===== config.mk =====
export PLATFORM = ihp-sg13g2
export DESIGN_NAME = sccb_config
export DESIGN_NICKNAME = d
export VERILOG_FILES = /design/src/rtl/sccb_pkg.sv /design/src/rtl/ov7670_cfg_rom.sv /design/src/rtl/sccb_config.sv
export SDC_FILE = /design/constraint.sdc
export NUM_CORES = 1
export LEC_CHECK = 0
export BUFFER_PORTS_ARGS = -buffer_cell sg13g2_buf_2
export CAP_MARGIN = 20
export CORE_AREA = 20 20 175 178
export CTS_CLUSTER_DIAMETER = 30
export DETAILED_ROUTE_END_ITERATION = 10
export DIE_AREA = 0 0 195 198
export PLACE_DENSITY_LB_ADDON = 0.08
export REMOVE_ABC_BUFFERS = 1
export SLEW_MARGIN = 20
export SYNTH_ARGS = -nofsm -noshare
export SYNTH_HDL_FRONTEND = slang
export SYNTH_SLANG_ARGS = --single-unit
export TNS_END_PERCENT = 1

===== constraint.sdc =====
create_clock -name clk -period 3.19 [get_ports clk]
set_input_delay 0 -clock clk [delete_from_list [all_inputs] [get_ports clk]]
set_output_delay 0 -clock clk [all_outputs]
set_load 0.01 [all_outputs]

===== src/rtl/sccb_pkg.sv =====
`default_nettype none
// ============================================================================
//  Module      : sccb_pkg
//  Description : Shared types and constants for the SCCB register loader.
//  Revision    : 1.0  initial release
// ============================================================================
package sccb_pkg;

    typedef enum logic [2:0] {
        ST_IDLE,
        ST_LOAD,
        ST_START,
        ST_SEND,
        ST_STOP,
        ST_GAP,
        ST_WAIT,
        ST_FIN
    } sccb_state_t;

    typedef struct packed {
        logic [7:0] addr;
        logic [7:0] data;
    } sccb_entry_t;

    localparam logic [15:0] c_sentinel   = 16'hFFFF;
    localparam logic [7:0]  c_delay_mark = 8'hFF;

    // 27-bit write frame; every 9th bit is a released ACK slot.
    function automatic logic [26:0] sccb_frame(input logic [7:0] dev, input sccb_entry_t e);
        return {dev, 1'b1, e.addr, 1'b1, e.data, 1'b1};
    endfunction

endpackage
`default_nettype wire


===== src/rtl/ov7670_cfg_rom.sv =====
`default_nettype none
// ============================================================================
//  Module      : ov7670_cfg_rom
//  Description : Combinational OV7670 init table, {addr,data} per index.
//  Revision    : 1.0  initial release
// ============================================================================
module ov7670_cfg_rom
    import sccb_pkg::*;
(
    input  logic [7:0]  idx,
    output logic [15:0] entry
);

    always_comb begin
        entry = c_sentinel;
        case (idx)
            8'd0:    entry = 16'h1280;  // COM7 soft reset
            8'd1:    entry = 16'hFF00;  // settle after reset
            8'd2:    entry = 16'h1204;  // COM7 RGB output
            8'd3:    entry = 16'h40D0;  // COM15 RGB565 full range
            8'd4:    entry = 16'h3A04;
            8'd5:    entry = 16'h8C00;
            8'd6:    entry = 16'h1713;
            8'd7:    entry = 16'h1801;
            default: entry = c_sentinel;
        endcase
    end

endmodule
`default_nettype wire


===== src/rtl/sccb_config.sv =====
`default_nettype none
// ============================================================================
//  Module      : sccb_config
//  Description : Walks the OV7670 init ROM and writes each entry over SCCB.
//                Optional ACK checking enabled by macro SCCB_ACK_CHECK_EN.
//  Revision    : 1.0  initial release
// ============================================================================
module sccb_config
    import sccb_pkg::*;
#(
    parameter int         CLK_HZ   = 50_000_000,
    parameter int         SCCB_HZ  = 100_000,
    parameter logic [7:0] DEV_ID   = 8'h42,
    parameter int         DELAY_MS = 10
) (
    input  logic       clk,
    input  logic       rst_n,
    input  logic       start,
    input  logic       siod_in,
    output logic       sioc,
    output logic       siod_oe,
    output logic       busy,
    output logic       done,
    output logic       nack_err,
    output logic [7:0] reg_idx
);

    localparam int          c_qtr        = CLK_HZ / (4 * SCCB_HZ);
    localparam logic [15:0] c_qtr_last   = 16'(c_qtr - 1);
    localparam int          c_delay      = (DELAY_MS * CLK_HZ) / 1000;
    localparam logic [31:0] c_delay_last = 32'(c_delay - 1);

    sccb_state_t r_state;
    logic        r_sioc, r_oe, r_busy, r_done, r_nack;
    logic [7:0]  r_idx;
    logic [15:0] r_div;
    logic [1:0]  r_q;
    logic [4:0]  r_bit;
    logic [26:0] r_shift;
    logic [31:0] r_wait;

    logic [15:0] w_rom;
    sccb_entry_t w_entry;
    logic        w_tick;

    ov7670_cfg_rom u_rom (
        .idx   (r_idx),
        .entry (w_rom)
    );

    assign w_entry = w_rom;
    assign w_tick  = (r_div == c_qtr_last);

`ifdef SCCB_ACK_CHECK_EN
    logic w_ack_slot;
    assign w_ack_slot = (r_bit == 5'd8) || (r_bit == 5'd17) || (r_bit == 5'd26);
`else
    logic w_unused_siod;
    assign w_unused_siod = siod_in;
`endif

    always_ff @(posedge clk or negedge rst_n) begin
        if (!rst_n) begin
            r_state <= ST_IDLE;
            r_sioc  <= 1'b1;
            r_oe    <= 1'b0;
            r_busy  <= 1'b0;
            r_done  <= 1'b0;
            r_nack  <= 1'b0;
            r_idx   <= '0;
            r_div   <= '0;
            r_q     <= '0;
            r_bit   <= '0;
            r_shift <= '0;
            r_wait  <= '0;
        end else begin
            // Quarter-bit divider restarts whenever a new frame is about to begin.
            if ((r_state inside {ST_IDLE, ST_LOAD, ST_FIN}) || w_tick)
                r_div <= '0;
            else
                r_div <= r_div + 16'd1;

            case (r_state)
                ST_IDLE, ST_FIN: begin
                    r_sioc <= 1'b1;
                    r_oe   <= 1'b0;
                    if (start) begin
                        r_state <= ST_LOAD;
                        r_idx   <= '0;
                        r_busy  <= 1'b1;
                        r_done  <= 1'b0;
                        r_nack  <= 1'b0;
                    end
                end
                ST_LOAD: begin
                    r_sioc <= 1'b1;
                    r_oe   <= 1'b0;
                    r_q    <= '0;
                    r_bit  <= '0;
                    r_wait <= '0;
                    if (w_entry == c_sentinel || r_idx == 8'hFF) begin
                        r_state <= ST_FIN;
                        r_busy  <= 1'b0;
                        r_done  <= 1'b1;
                    end else if (w_entry.addr == c_delay_mark) begin
                        r_state <= ST_WAIT;
                    end else begin
                        r_state <= ST_START;
                        r_shift <= sccb_frame(DEV_ID, w_entry);
                    end
                end
                ST_START: if (w_tick) begin
                    r_q <= r_q + 2'd1;
                    case (r_q)
                        2'd0: r_oe   <= 1'b1;
                        2'd1: r_sioc <= 1'b0;
                        default: begin
                            r_state <= ST_SEND;
                            r_q     <= '0;
                            r_oe    <= ~r_shift[26];
                        end
                    endcase
                end
                ST_SEND: if (w_tick) begin
                    r_q <= r_q + 2'd1;
                    case (r_q)
                        2'd0: r_sioc <= 1'b1;
                        2'd1: begin
`ifdef SCCB_ACK_CHECK_EN
                            if (w_ack_slot && siod_in)
                                r_nack <= 1'b1;
`endif
                        end
                        2'd2: r_sioc <= 1'b0;
                        default: begin
                            if (r_bit == 5'd26 || r_nack) begin
                                r_state <= ST_STOP;
                                r_oe    <= 1'b1;
                            end else begin
                                r_bit   <= r_bit + 5'd1;
                                r_shift <= r_shift << 1;
                                r_oe    <= ~r_shift[25];
                            end
                        end
                    endcase
                end
                ST_STOP: if (w_tick) begin
                    r_q <= r_q + 2'd1;
                    case (r_q)
                        2'd0: r_sioc <= 1'b1;
                        2'd1: r_oe   <= 1'b0;
                        default: begin
                            r_q <= '0;
                            if (r_nack) begin
                                r_state <= ST_FIN;
                                r_busy  <= 1'b0;
                                r_done  <= 1'b1;
                            end else begin
                                r_state <= ST_GAP;
                            end
                        end
                    endcase
                end
                ST_GAP: if (w_tick) begin
                    r_q <= r_q + 2'd1;
                    if (r_q == 2'd3) begin
                        r_state <= ST_LOAD;
                        r_idx   <= r_idx + 8'd1;
                    end
                end
                ST_WAIT: begin
                    r_wait <= r_wait + 32'd1;
                    if (r_wait == c_delay_last) begin
                        r_state <= ST_LOAD;
                        r_idx   <= r_idx + 8'd1;
                    end
                end
                default: r_state <= ST_IDLE;
            endcase
        end
    end

    assign sioc     = r_sioc;
    assign siod_oe  = r_oe;
    assign busy     = r_busy;
    assign done     = r_done;
    assign nack_err = r_nack;
    assign reg_idx  = r_idx;

endmodule
`default_nettype wire


; After elaboration in Yosys (flattened, before gate mapping)
; Memory sizes are Yosys's and may differ from the RTL's.
; Index checks and enable logic that the tools add are counted.
[op_classes]
n_addsub = 5
eq_ne = 38
n_mux = 55
bitwise_logic = 3
n_reduce_logical = 26
[ops]
columns = op, n
row1 = $mux W27, 5
row2 = $pmux W32 S2, 1
row3 = $pmux W27 S2, 1
row4 = $mux W3, 13
row5 = $ne A2 B2 Y1 const B, 18
row6 = $add A32 B1 Y32 const B, 1
row7 = $eq A32 B19 Y1 const B, 1
row8 = $mux W16, 2
row9 = $mux W8, 4
row10 = $pmux W8 S3, 1
row11 = $pmux W3 S7, 1
row12 = $add A16 B1 Y16 const B, 1
row13 = $eq A16 B16 Y1 const B, 1
row14 = $eq A16 B7 Y1 const B, 1
row15 = $eq A8 B8 Y1 const B, 2
row16 = $mux W5, 3
row17 = $reduce_and A7 Y1, 2
row18 = $mux W1, 13
row19 = $eq A3 B3 Y1 const B, 4
row20 = $reduce_and A6 Y1, 2
row21 = $reduce_bool A3 Y1, 4
row22 = $reduce_and A11 Y1, 1
row23 = $pmux W5 S2, 1
row24 = $add A8 B1 Y8 const B, 1
row25 = 25 further kinds, 43
[totals]
ff_bits = 97
rom_bits = 112
in_bits = 4
output_inout_bits = 13
mem_count = 1
[mem_list]
columns = memory, words, word_bits, read_ports, rd_clocked_by_memory_dff, write_ports, line_no
row1 = (no name shown), 8, 14, 1, 0, 0, ov7670_cfg_rom.sv:16  ; case (idx)

; Logic depth before layout (Yosys ltp)
; Gate-level depths: netlist of the first run.
[depth]
ltp_word = 6
depth_mapped = 10
ltp_nobuf = 6

; By module
; Synthesis of the first run repeated with hierarchy kept, for this count alone.
[unflattened]
hier_cells = 670
hier_area_um2 = 10302.0
[by_module_without_submodules]
columns = module, instances, cells_per_inst, area_each_um2, seq_area_each_um2
row1 = sccb_config, 1, 636, 9970.0, 4751.9
row2 = ov7670_cfg_rom, 1, 34, 332.0, 0.0

; Worst setup path before layout of the first run
; OpenSTA, ideal clock, no wires.
[synth_timing]
path_type = register -> register
from = reg r_div[3]
to = reg r_shift[25]
arrival_time_ns = 1.347
t_required_ns = 3.072
setup_slack_ns = 1.725
path_stages_with_launch = 11
path_buffers = 4
period_less_slack_ns = 1.465
cell_sequence = dfrbpq_1 > nand4_1 > or4_1 > buf_4 > nor4_2 > o21ai_1 > buf_4 > nand2b_2 > buf_8 > buf_16 > mux2_1
[synth_between]
elab_chain_cells = 3
[synth_rtl]
columns = element, line_no
row1 = from (decl), sccb_config.sv:36  ; logic [15:0] r_div;
row2 = from (signal assigned), sccb_config.sv:81  ; r_div <= r_div + 16'd1;
row3 = $eq A16 B7 Y1, sccb_config.sv:52  ; assign w_tick = (r_div == c_qtr_last);
row4 = $ne A2 B2 Y1 (no line), n/a
row5 = $reduce_and A6 Y1 (no line), n/a
row6 = to (signal assigned), sccb_config.sv:109  ; r_shift <= sccb_frame(DEV_ID, w_entry);
row7 = to (signal assigned), sccb_config.sv:141  ; r_shift <= r_shift << 1;
row8 = to (decl), sccb_config.sv:39  ; logic [26:0] r_shift;
; No other way between the ends.
; A chain may end at the register's enable or synchronous reset.

; Final worst setup path of the first run
[layout_timing]
from = reg r_div[3]
to = reg r_shift[3]
; The elaborated chain is that of the path after synthesis.

==> metrics.txt, run 1 <==
largest area contributor in the netlist dfrbpq_1; routed length on Metal4 601 µm; Post-CTS Resized 0; Final ANT Viol Nets 0; area of placed instances 10,100 µm²; DRT iter0 DRCs 230; # DRC 0; worst skew pair latency 0.31 ns; Clock Skews 0.0182 ns; Buffers on Ports 14; CP Cell Sequence nand4_1, or4_1, nor4_2, o21ai_1, nand2b_2, buf_1, buf_1, mux2_1; Critical Path Max Stage Delay 0.31 ns; Synth area leaders dfrbpq_1, mux2_1, o21ai_1; Ant. Diodes 0; CTS tree done; PwrDens 402 nW/µm²; Yosys top cell area share 47.0%; Core Util, Final 45.7%; slowest CP cell or4_1; die width 195 µm; Starting Density 42.2%; CP Max Fanout 8; setup_tns 0 ns; initial antenna violation count 0; #FFs+latches synth 97; Via Count 4,460; critical path class flip-flop to flip-flop; max-fanout violation count 1; Synth Area per Inst 16.3 µm²; kind of cell adding the most delay to the critical path simple AND/OR/NAND/NOR gates; commonest cells in the netlist dfrbpq_1, nor2_1, nand2_1, o21ai_1, mux2_1; # Taps 0; die area 38,600 µm²; pre-CTS WS 1.12 ns; Clock Root Buffer buf_8; wire length on Metal3 7080 µm; CP most frequent cell buf_1; I/O pin count 17; first-pass GRT wire length 27,800 µm; Startpoint Class flip-flop; H-tree depth 4; max-slew violations 0; unrepaired setup endpoints after global routing false; DR vias/cell 6.64; status complete, but fails checks; global route total overflow 0; worst hold stages 4; Core Rows 41; Worst IR Drop VDD 0.00515 V; MaxCap Viol Count 0; Placer Congestion 0.477; WP data arrival 2.25 ns; vias in the first global route 4,476; Fin. Hold Viols 0; Final Cycle Share 64.7%; Tightest Hold Check Type input pin to flip-flop; Metal2 WL 9150 µm; R2R depth 8; minimum clock period 2.06 ns; Worst Setup End Kind flip-flop; Total Wirelength 16,800 µm; Leakage 868 nW; Req. time, crit path 3.37 ns; routed len/inst 25.0 µm; maximum clock insertion buffer count 2; Area growth, synth to finish 8.12%; Bufs and invs on worst path 2; min setup slack post-route 1.13 ns; die height 198 µm; Cells after Synth 622; post-route cell area 10,900 µm²; synth warn 1; failing checks fanout limit; ratio of cells with drive above 1 in the final layout 5.95%; Seq/Total Area, Yosys 47.0%; Detail Placement HPWL 12,400 µm; clock-pin slew on the worst setup and hold paths 0.03 ns; post-synthesis cell type count 37; cell with the most instances after synthesis dfrbpq_1; Synth Cell Area 10,100 µm²; Core Box Area 24,000 µm²; critical path depth 8; Clock Sinks 97; Final setup viols 0; Tightest Pin Transition 0.674 ns; Initial DRT Pass Iterations 4; nets 663; Rel. slew slack 73.1%; largest net degree at the start of global routing 17; cts bufs inserted 17; GRT Total Usage 6.12%; Max Fclk 0.484 GHz; Primary FF master, synth dfrbpq_1
==> tightest hold or removal path: cells and delay by family <==
family	cells	cell delay, ns
compound gates	3	0.20
buf+inv	1	0.10
==> timing repair <==
item / 4_1_cts / 5_1_grt
endpoints found under the hold margin: 4 / 0
hold buffers: 1 / 0
setup buffers: 0 / 0
==> power breakdown <==
part           internal (mW)  total [mW]  switching, mW
logic                  0.489        1.16          0.668
registers               1.99        2.10          0.110
clock network          0.766        1.14          0.378
==> final timing paths <==
path / from / to / slack, ns
min in group asynchronous: rst_n / r_div[6] / 0.27
max in group asynchronous: rst_n / reg_idx[5] / 1.97
max reg2reg: r_div[3] / r_shift[3] / 1.13
max: r_div[3] / r_shift[3] / 1.13
min: start / done / 0.03
min reg2reg: r_wait[15] / r_wait[15] / 0.30
==> kinds of logic after synthesis <==
kind of cell,count (synthesis),share of synthesized area [%]
AND/OR/NAND/NOR,262,23.9
flip-flops,97,47.0
other,1,0.0717
buffers and inverters,85,7.21
XOR/XNOR,23,3.30
AO/OA/AOI/OAI,109,10.5
multiplexers,45,8.07
==> per-stage QoR <==
step                total power [mW]  std cells  hold slack, ns
finish                          4.40        672          0.0267
global route                    4.65        672          0.0204
CTS                             4.44        672         0.00342
detailed placement              3.28        639           0.227
global placement                3.26        639           0.222
floorplan                       2.90        572          0.0970
==> cells in the final DEF (no fill, tap or decap), drive strengths merged <==
| cell | synthesis | routed |
|---|---|---|
| tielo | 1 | 1 |
| nand2 | 54 | 54 |
| buf | 50 | 84 |
| nor2 | 59 | 59 |
| mux2 | 45 | 45 |
| inv | 35 | 50 |
| or4 | 4 | 4 |
| and3 | 9 | 9 |
| a221oi | 5 | 5 |
| a21o | 8 | 8 |
| a21oi | 32 | 32 |
| o21ai | 54 | 54 |
| or3 | 4 | 4 |
| and4 | 8 | 8 |
| nand4 | 24 | 24 |
| nor4 | 12 | 12 |
| and2 | 16 | 16 |
| dlygate4sd3 | 0 | 1 |
| xor2 | 16 | 16 |
| nand2b | 9 | 9 |
| nand3 | 38 | 38 |
| or2 | 10 | 10 |
| nor3 | 9 | 9 |
| xnor2 | 7 | 7 |
| a22oi | 10 | 10 |
| nor2b | 4 | 4 |
| dfrbpq | 97 | 97 |
| nand3b | 2 | 2 |
==> routing by layer <==
metal	vias to the layer above	global-route usage [%]	part of all wire, %
Metal1	2326	-	-
Metal2	2036	16.2	54
Metal3	96	9.15	42
Metal4	2	0	3.6
Metal5	-	0	0.024
==> state kept, by name, indices dropped and copies added (netlist names) <==
| register | count |
|---|---|
| r_div | 16 |
| r_q | 2 |
| reg_idx | 8 |
| r_state | 3 |
| sioc | 1 |
| r_wait | 32 |
| busy | 1 |
| r_bit | 5 |
| r_shift | 27 |
| siod_oe | 1 |
| done | 1 |
==> layout make-up <==
type,count,area [µm²]
Fill cell,1443,13000
Tie cell,1,7.26
Clock inverter,15,81.6
Multi-Input combinational cell,439,4630
Sequential cell,97,4750
Timing Repair Buffer,68,528
Inverter,35,192
Clock buffer,17,749
Note: power is estimated with default switching activity, not from simulation.
==> inputs of run 2 (changes only) <==
clock period = 1.9 ns   (was 3.19 ns; I/O delays follow)
==> run 2 against run 1 <==
The flow still finishes with violations (fanout limit). Via count is 1.7% lower. Total power is 70% higher. Critical endpoint is now r_shift[22]. Sequential share of layout area is 0.30 points lower.
==> metrics.txt, run 2 (synthesized netlist as in run 1, its figures left out) <==
status complete, but fails checks; failing checks fanout limit; max-fanout violation count 1 (unchanged); Fin. Hold Viols 0 (unchanged); Leakage 860 nW (-1.0%); Clock Sinks 97 (unchanged); unrepaired setup endpoints after global routing false; CP Max Fanout 8 (unchanged); Final Cycle Share 89.5% (+25 points); Buffers on Ports 14 (unchanged); post-route cell area 11,000 µm² (+0.70%); vias in the first global route 4,601 (+2.8%); WP data arrival 1.88 ns (-0.37 ns); Detail Placement HPWL 12,700 µm (+2.2%); most frequent cells in the layout dfrbpq_1, nor2_1, buf_1; number of flip-flops in the largest register 32 (unchanged); Core Rows 41 (unchanged); critical path class flip-flop to flip-flop; Clock Root Buffer buf_8; clock-pin slew on the worst setup and hold paths 0.03 ns (about the same); # Taps 0 (unchanged); Worst R2R Start r_div[3]; hold-fix buffers at CTS 0 (-1); ratio of cells with drive above 1 in the final layout 6.91% (+0.96 points); GRT Total Usage 6.24% (+0.12 points); GRT Metal4 Usage 0% (unchanged); MaxCap Viol Count 0 (unchanged); Worst R2R End r_shift[22]; Switch Pwr 1.97 mW (+70%); Post-CTS Resized 0 (unchanged); die area 38,600 µm² (unchanged); minimum clock period 1.70 ns (-0.364 ns); hold_ws 0.0430 ns (+0.0163 ns); worst skew pair latency 0.30 ns (about the same); sequential power share 47.6% (about the same); Ant. Diodes 0 (unchanged); Req. time, crit path 2.08 ns (-1.29 ns); Placer Congestion 0.478 (+0.10%); initial antenna violation count 0 (unchanged); maximum clock insertion buffer count 2 (unchanged); nets 671 (+1.2%); first-pass GRT wire length 28,500 µm (+2.4%); global route total overflow 0 (unchanged); PwrDens 677 nW/µm² (+68%); Clock power frac 25.9% (about the same); Tightest Pin Transition 0.305 ns (-0.369 ns); Core Util, Final 46.0% (+0.32 points); Logic pwr share 26.5% (+0.2 points); Tightest Hold Check Type input pin to async pin; Rel. slew slack 87.8% (+15 points); Metal2 Use GR 16.3% (+0.081 points); DRT iter0 DRCs 178 (-23%); setup_tns 0 ns (unchanged); Max Fclk 0.588 GHz (+21%); die height 198 µm (unchanged); Int Pwr 5.49 mW (+69%); biggest regs r_wait: 32 flops, r_shift: 27 flops, r_div: 16 flops; Via Count 4,382 (-1.7%); Total Wirelength 17,000 µm (+0.99%); fillcell total 1,455 (+0.83%); cts bufs inserted 17 (unchanged); DR vias/cell 6.44 (-2.9%); Initial DRT Pass Iterations 4 (unchanged); H-tree depth 4 (unchanged); Worst Setup End Kind flip-flop; Worst IR Drop VDD 0.0287 V (+460%); area of the multi-input gates 4630 µm² (unchanged); Net Sw Frac 26.4% (+0.14 points); area of placed instances 10,200 µm² (+0.92%); I/O pin count 17 (unchanged); most used routing layer Metal2; routed len/inst 25.0 µm (-0.20%); Area growth, synth to finish 8.88%; R2R setup slack 0.20 ns (-0.93 ns); Reg area 4750 µm² (unchanged); Post-CTS Setup Bufs 0 (unchanged); largest net degree at the start of global routing 17 (unchanged); Final setup viols 0 (unchanged); Starting Density 42.2% (unchanged); die width 195 µm (unchanged); commonest non-fill, non-tap cell in the layout dfrbpq_1; Clock Skews 0.00437 ns (-0.0138 ns); Metal3 Usage GRT 9.49% (+0.34 points); # DRC 0 (unchanged); Biggest register r_wait; R2R depth 7 (-1); Tot Pwr 7.46 mW (+70%); CTS tree done; Final ANT Viol Nets 0 (unchanged); Core Box Area 24,000 µm² (unchanged); max-slew violations 0 (unchanged); Startpoint Class flip-flop
## run 2: cell types whose count changed in the layout (fill, tap and decap cells not counted)
cell,previous run,this run
buf_1,53,55
buf_2,14,20
buf_8,1,2
dlygate4sd3_1,1,0
## run 2: final cells by class
class                           count  area share [%]
Tie cell                            1          0.0659
Multi-Input combinational cell    439            42.0
Clock buffer                       17            6.80
Sequential cell                    97            43.1
Timing Repair Buffer               76            5.48
Inverter                           35            1.75
Clock inverter                     15           0.741
## run 2: how the worst max path moves through the flow
| stage | cells past startpoint | slack (ns) | end | from |
|---|---|---|---|---|
| final | 7 | 0.20 | r_shift[22] | r_div[3] |
| after global routing | 7 | 0.006 | r_shift[22] | r_div[3] |
| after CTS | 7 | 0.14 | r_shift[22] | r_div[3] |
| after detailed placement | 7 | 0.16 | r_shift[22] | r_div[3] |
| after global placement | 7 | 0.22 | r_shift[6] | r_div[3] |
| after floorplan | 6 | 0.15 | r_state[2] | r_state[1] |
## run 2: power by group through the flow
stage | clock (mW) | combinational, mW | sequential, mW
floorplan | 0 | 1.27 | 3.61
global placement | 0 | 1.96 | 3.57
detailed placement | 0 | 1.99 | 3.58
CTS | 1.98 | 2.00 | 3.56
global route | 2.06 | 2.23 | 3.60
finish | 1.93 | 1.97 | 3.55
## run 2: metal layers
layer,wire (µm),up-vias,share of wire (%)
Metal5,0,-,0
Metal4,348,0,2.0
Metal3,7160,60,42
Metal2,9490,1984,56
Metal1,-,2338,-
## run 2: critical path, cell delays in order (launching register included)
cell and delay, ns:
dfrbpq_1 0.22, nand4_1 0.19, or4_1 0.31, nor4_2 0.16, o21ai_1 0.10, nand2b_2 0.19
buf_1 0.22, mux2_1 0.18
## run 2: metrics by stage
stage | std cells | setup WS [ns]
floorplan | 572 | 0.145
global placement | 648 | 0.219
detailed placement | 648 | 0.159
CTS | 680 | 0.142
global route | 680 | 0.00632
finish | 680 | 0.199
==> inputs of run 3 (changes only) <==
BUFFER_PORTS_ARGS = -buffer_cell sg13g2_buf_4   (was -buffer_cell sg13g2_buf_2)
CORE_AREA = 20 20 157 160   (was 20 20 175 178)
DIE_AREA = 0 0 177 180   (was 0 0 195 198)
==> run 3 against run 2 <==
The run still ends with fanout limit unresolved. Largest cell class unchanged. Sequential share of layout area is 1.0 points higher. Die area is 17% lower. Clock skew is 0.0013 ns lower. Total power is 9.7% lower.
==> metrics.txt, run 3 (synthesized netlist as in run 1, its figures left out) <==
minimum clock period 1.70 ns (-0.000995 ns); CP Max Fanout 8 (unchanged); Buffers on Ports 14 (unchanged); Worst Setup End Kind flip-flop; # DRC 0 (unchanged); DR vias/cell 6.50 (+0.90%); Startpoint Class flip-flop; Clock Sinks 97 (unchanged); hold_ws 0.257 ns (+0.214 ns); die height 180 µm (-9.1%); Placer Congestion 0.458 (-4.1%); setup_tns 0 ns (unchanged); failing checks fanout limit; number of flip-flops in the largest register 32 (unchanged); status complete, but fails checks; ratio of cells with drive above 1 in the final layout 6.28% (-0.63 points); Initial DRT Pass Iterations 5 (+1); cts bufs inserted 17 (unchanged); first-pass GRT wire length 26,400 µm (-7.1%); Rel. slew slack 79.1% (-8.7 points); I/O pin count 17 (unchanged); routed len/inst 23.5 µm (-5.8%); # Taps 0 (unchanged); Tightest Pin Transition 0.524 ns (+0.219 ns); Post-CTS Resized 0 (unchanged); Starting Density 54.4% (+12 points); Biggest register r_wait; Via Count 4,454 (+1.6%); Tightest Hold Check Type input pin to async pin; CTS tree done; Area growth, synth to finish 6.42%; Clock Skews 0.00306 ns (-0.00131 ns); Final ANT Viol Nets 0 (unchanged); commonest non-fill, non-tap cell in the layout dfrbpq_1; WP data arrival 1.93 ns (+0.05 ns); max-slew violations 0 (unchanged); Req. time, crit path 2.13 ns (+0.05 ns); Clock Root Buffer buf_4; die area 31,900 µm² (-17%); Max Fclk 0.588 GHz (about the same); initial antenna violation count 0 (unchanged); Total Wirelength 16,100 µm (-5.1%); MaxCap Viol Count 0 (unchanged); H-tree depth 4 (unchanged); Final Cycle Share 89.5% (about the same); Core Rows 36 (-12%); Final setup viols 0 (unchanged); Leakage 541 nW (-37%); critical path class flip-flop to flip-flop; vias in the first global route 4,413 (-4.1%); Worst IR Drop VDD 0.00723 V (-75%); biggest regs r_wait: 32 flops, r_shift: 27 flops, r_div: 16 flops; Tot Pwr 6.73 mW (-9.7%); worst skew pair latency 0.34 ns (+0.04 ns); Detail Placement HPWL 11,900 µm (-6.3%); DRT iter0 DRCs 270 (+52%); Core Box Area 18,600 µm² (-22%); fillcell total 1,009 (-31%); clock-pin slew on the worst setup and hold paths 0.04 ns (about the same); nets 676 (+0.75%); unrepaired setup endpoints after global routing false; most frequent cells in the layout dfrbpq_1, buf_1, nor2_1; PwrDens 625 nW/µm² (-7.7%); largest net degree at the start of global routing 17 (unchanged); max-fanout violation count 1 (unchanged); Placed Cells 648 (unchanged); global route total overflow 0 (unchanged); Fin. Hold Viols 0 (unchanged); post-route non-filler standard cell count 685 (+0.74%); Ant. Diodes 0 (unchanged); die width 177 µm (-9.2%); maximum clock insertion buffer count 2 (unchanged); GRT Total Usage 6.94% (+0.70 points)
## run 3: worst max-delay path, stage by stage, from the launching register on
cell and delay (ns):
dfrbpq_1 0.23, nand4_1 0.19, or4_1 0.31, nor4_2 0.17
o21ai_1 0.10, nand2b_2 0.19, buf_1 0.22, mux2_1 0.18
## run 3: layout make-up
cell class / instances / area [µm²] / share of cell area [%]
Clock inverter: 15 / 81.6 / 0.758
Tie cell: 1 / 7.26 / 0.0674
Sequential cell: 97 / 4750 / 44.1
Inverter: 35 / 192 / 1.79
Timing Repair Buffer: 81 / 713 / 6.62
Clock buffer: 17 / 392 / 3.64
Multi-Input combinational cell: 439 / 4630 / 43.0
## run 3: timing repair
action,in CTS,in global routing
setup buffers,0,3
hold endpoints to repair,4,0
setup endpoints to repair,0,4
hold buffers,2,0
## run 3: metrics by stage
step	utilization (%)	setup WS, ns	cell area [µm²]
after floorplan	-	0.145	9580
after global placement	55.0	0.170	10200
after detailed placement	55.0	0.130	10200
after CTS	57.7	0.104	10700
after global routing	57.8	0.0477	10800
final	57.8	0.200	10800
## run 3: path summary, 6_finish.rpt
kind / cells past startpoint / slack [ns] / to / start
max: 7 / 0.20 / r_shift[6] / r_div[3]
min: 2 / 0.26 / r_div[3] / rst_n
max reg2reg: 7 / 0.20 / r_shift[6] / r_div[3]
min reg2reg: 2 / 0.30 / r_wait[15] / r_wait[15]
max in group asynchronous: 4 / 1.06 / r_wait[25] / rst_n
min in group clk: 2 / 0.30 / r_wait[15] / r_wait[15]
## run 3: power breakdown
part / total (mW) / internal, mW / switching, mW
Sequential: 3.53 / 3.33 / 0.198
Combinational: 2.02 / 0.881 / 1.14
Clock: 1.18 / 0.660 / 0.521
Total: 6.73 / 4.87 / 1.86
## run 3: layer usage
| layer | up-vias | GRT usage [%] | wire length, µm |
|---|---|---|---|
| Metal1 | 2344 | - | - |
| Metal2 | 2010 | 18.3 | 8890 |
| Metal3 | 98 | 10.3 | 6730 |
| Metal4 | 2 | 0 | 492 |
| Metal5 | - | 0 | 7 |
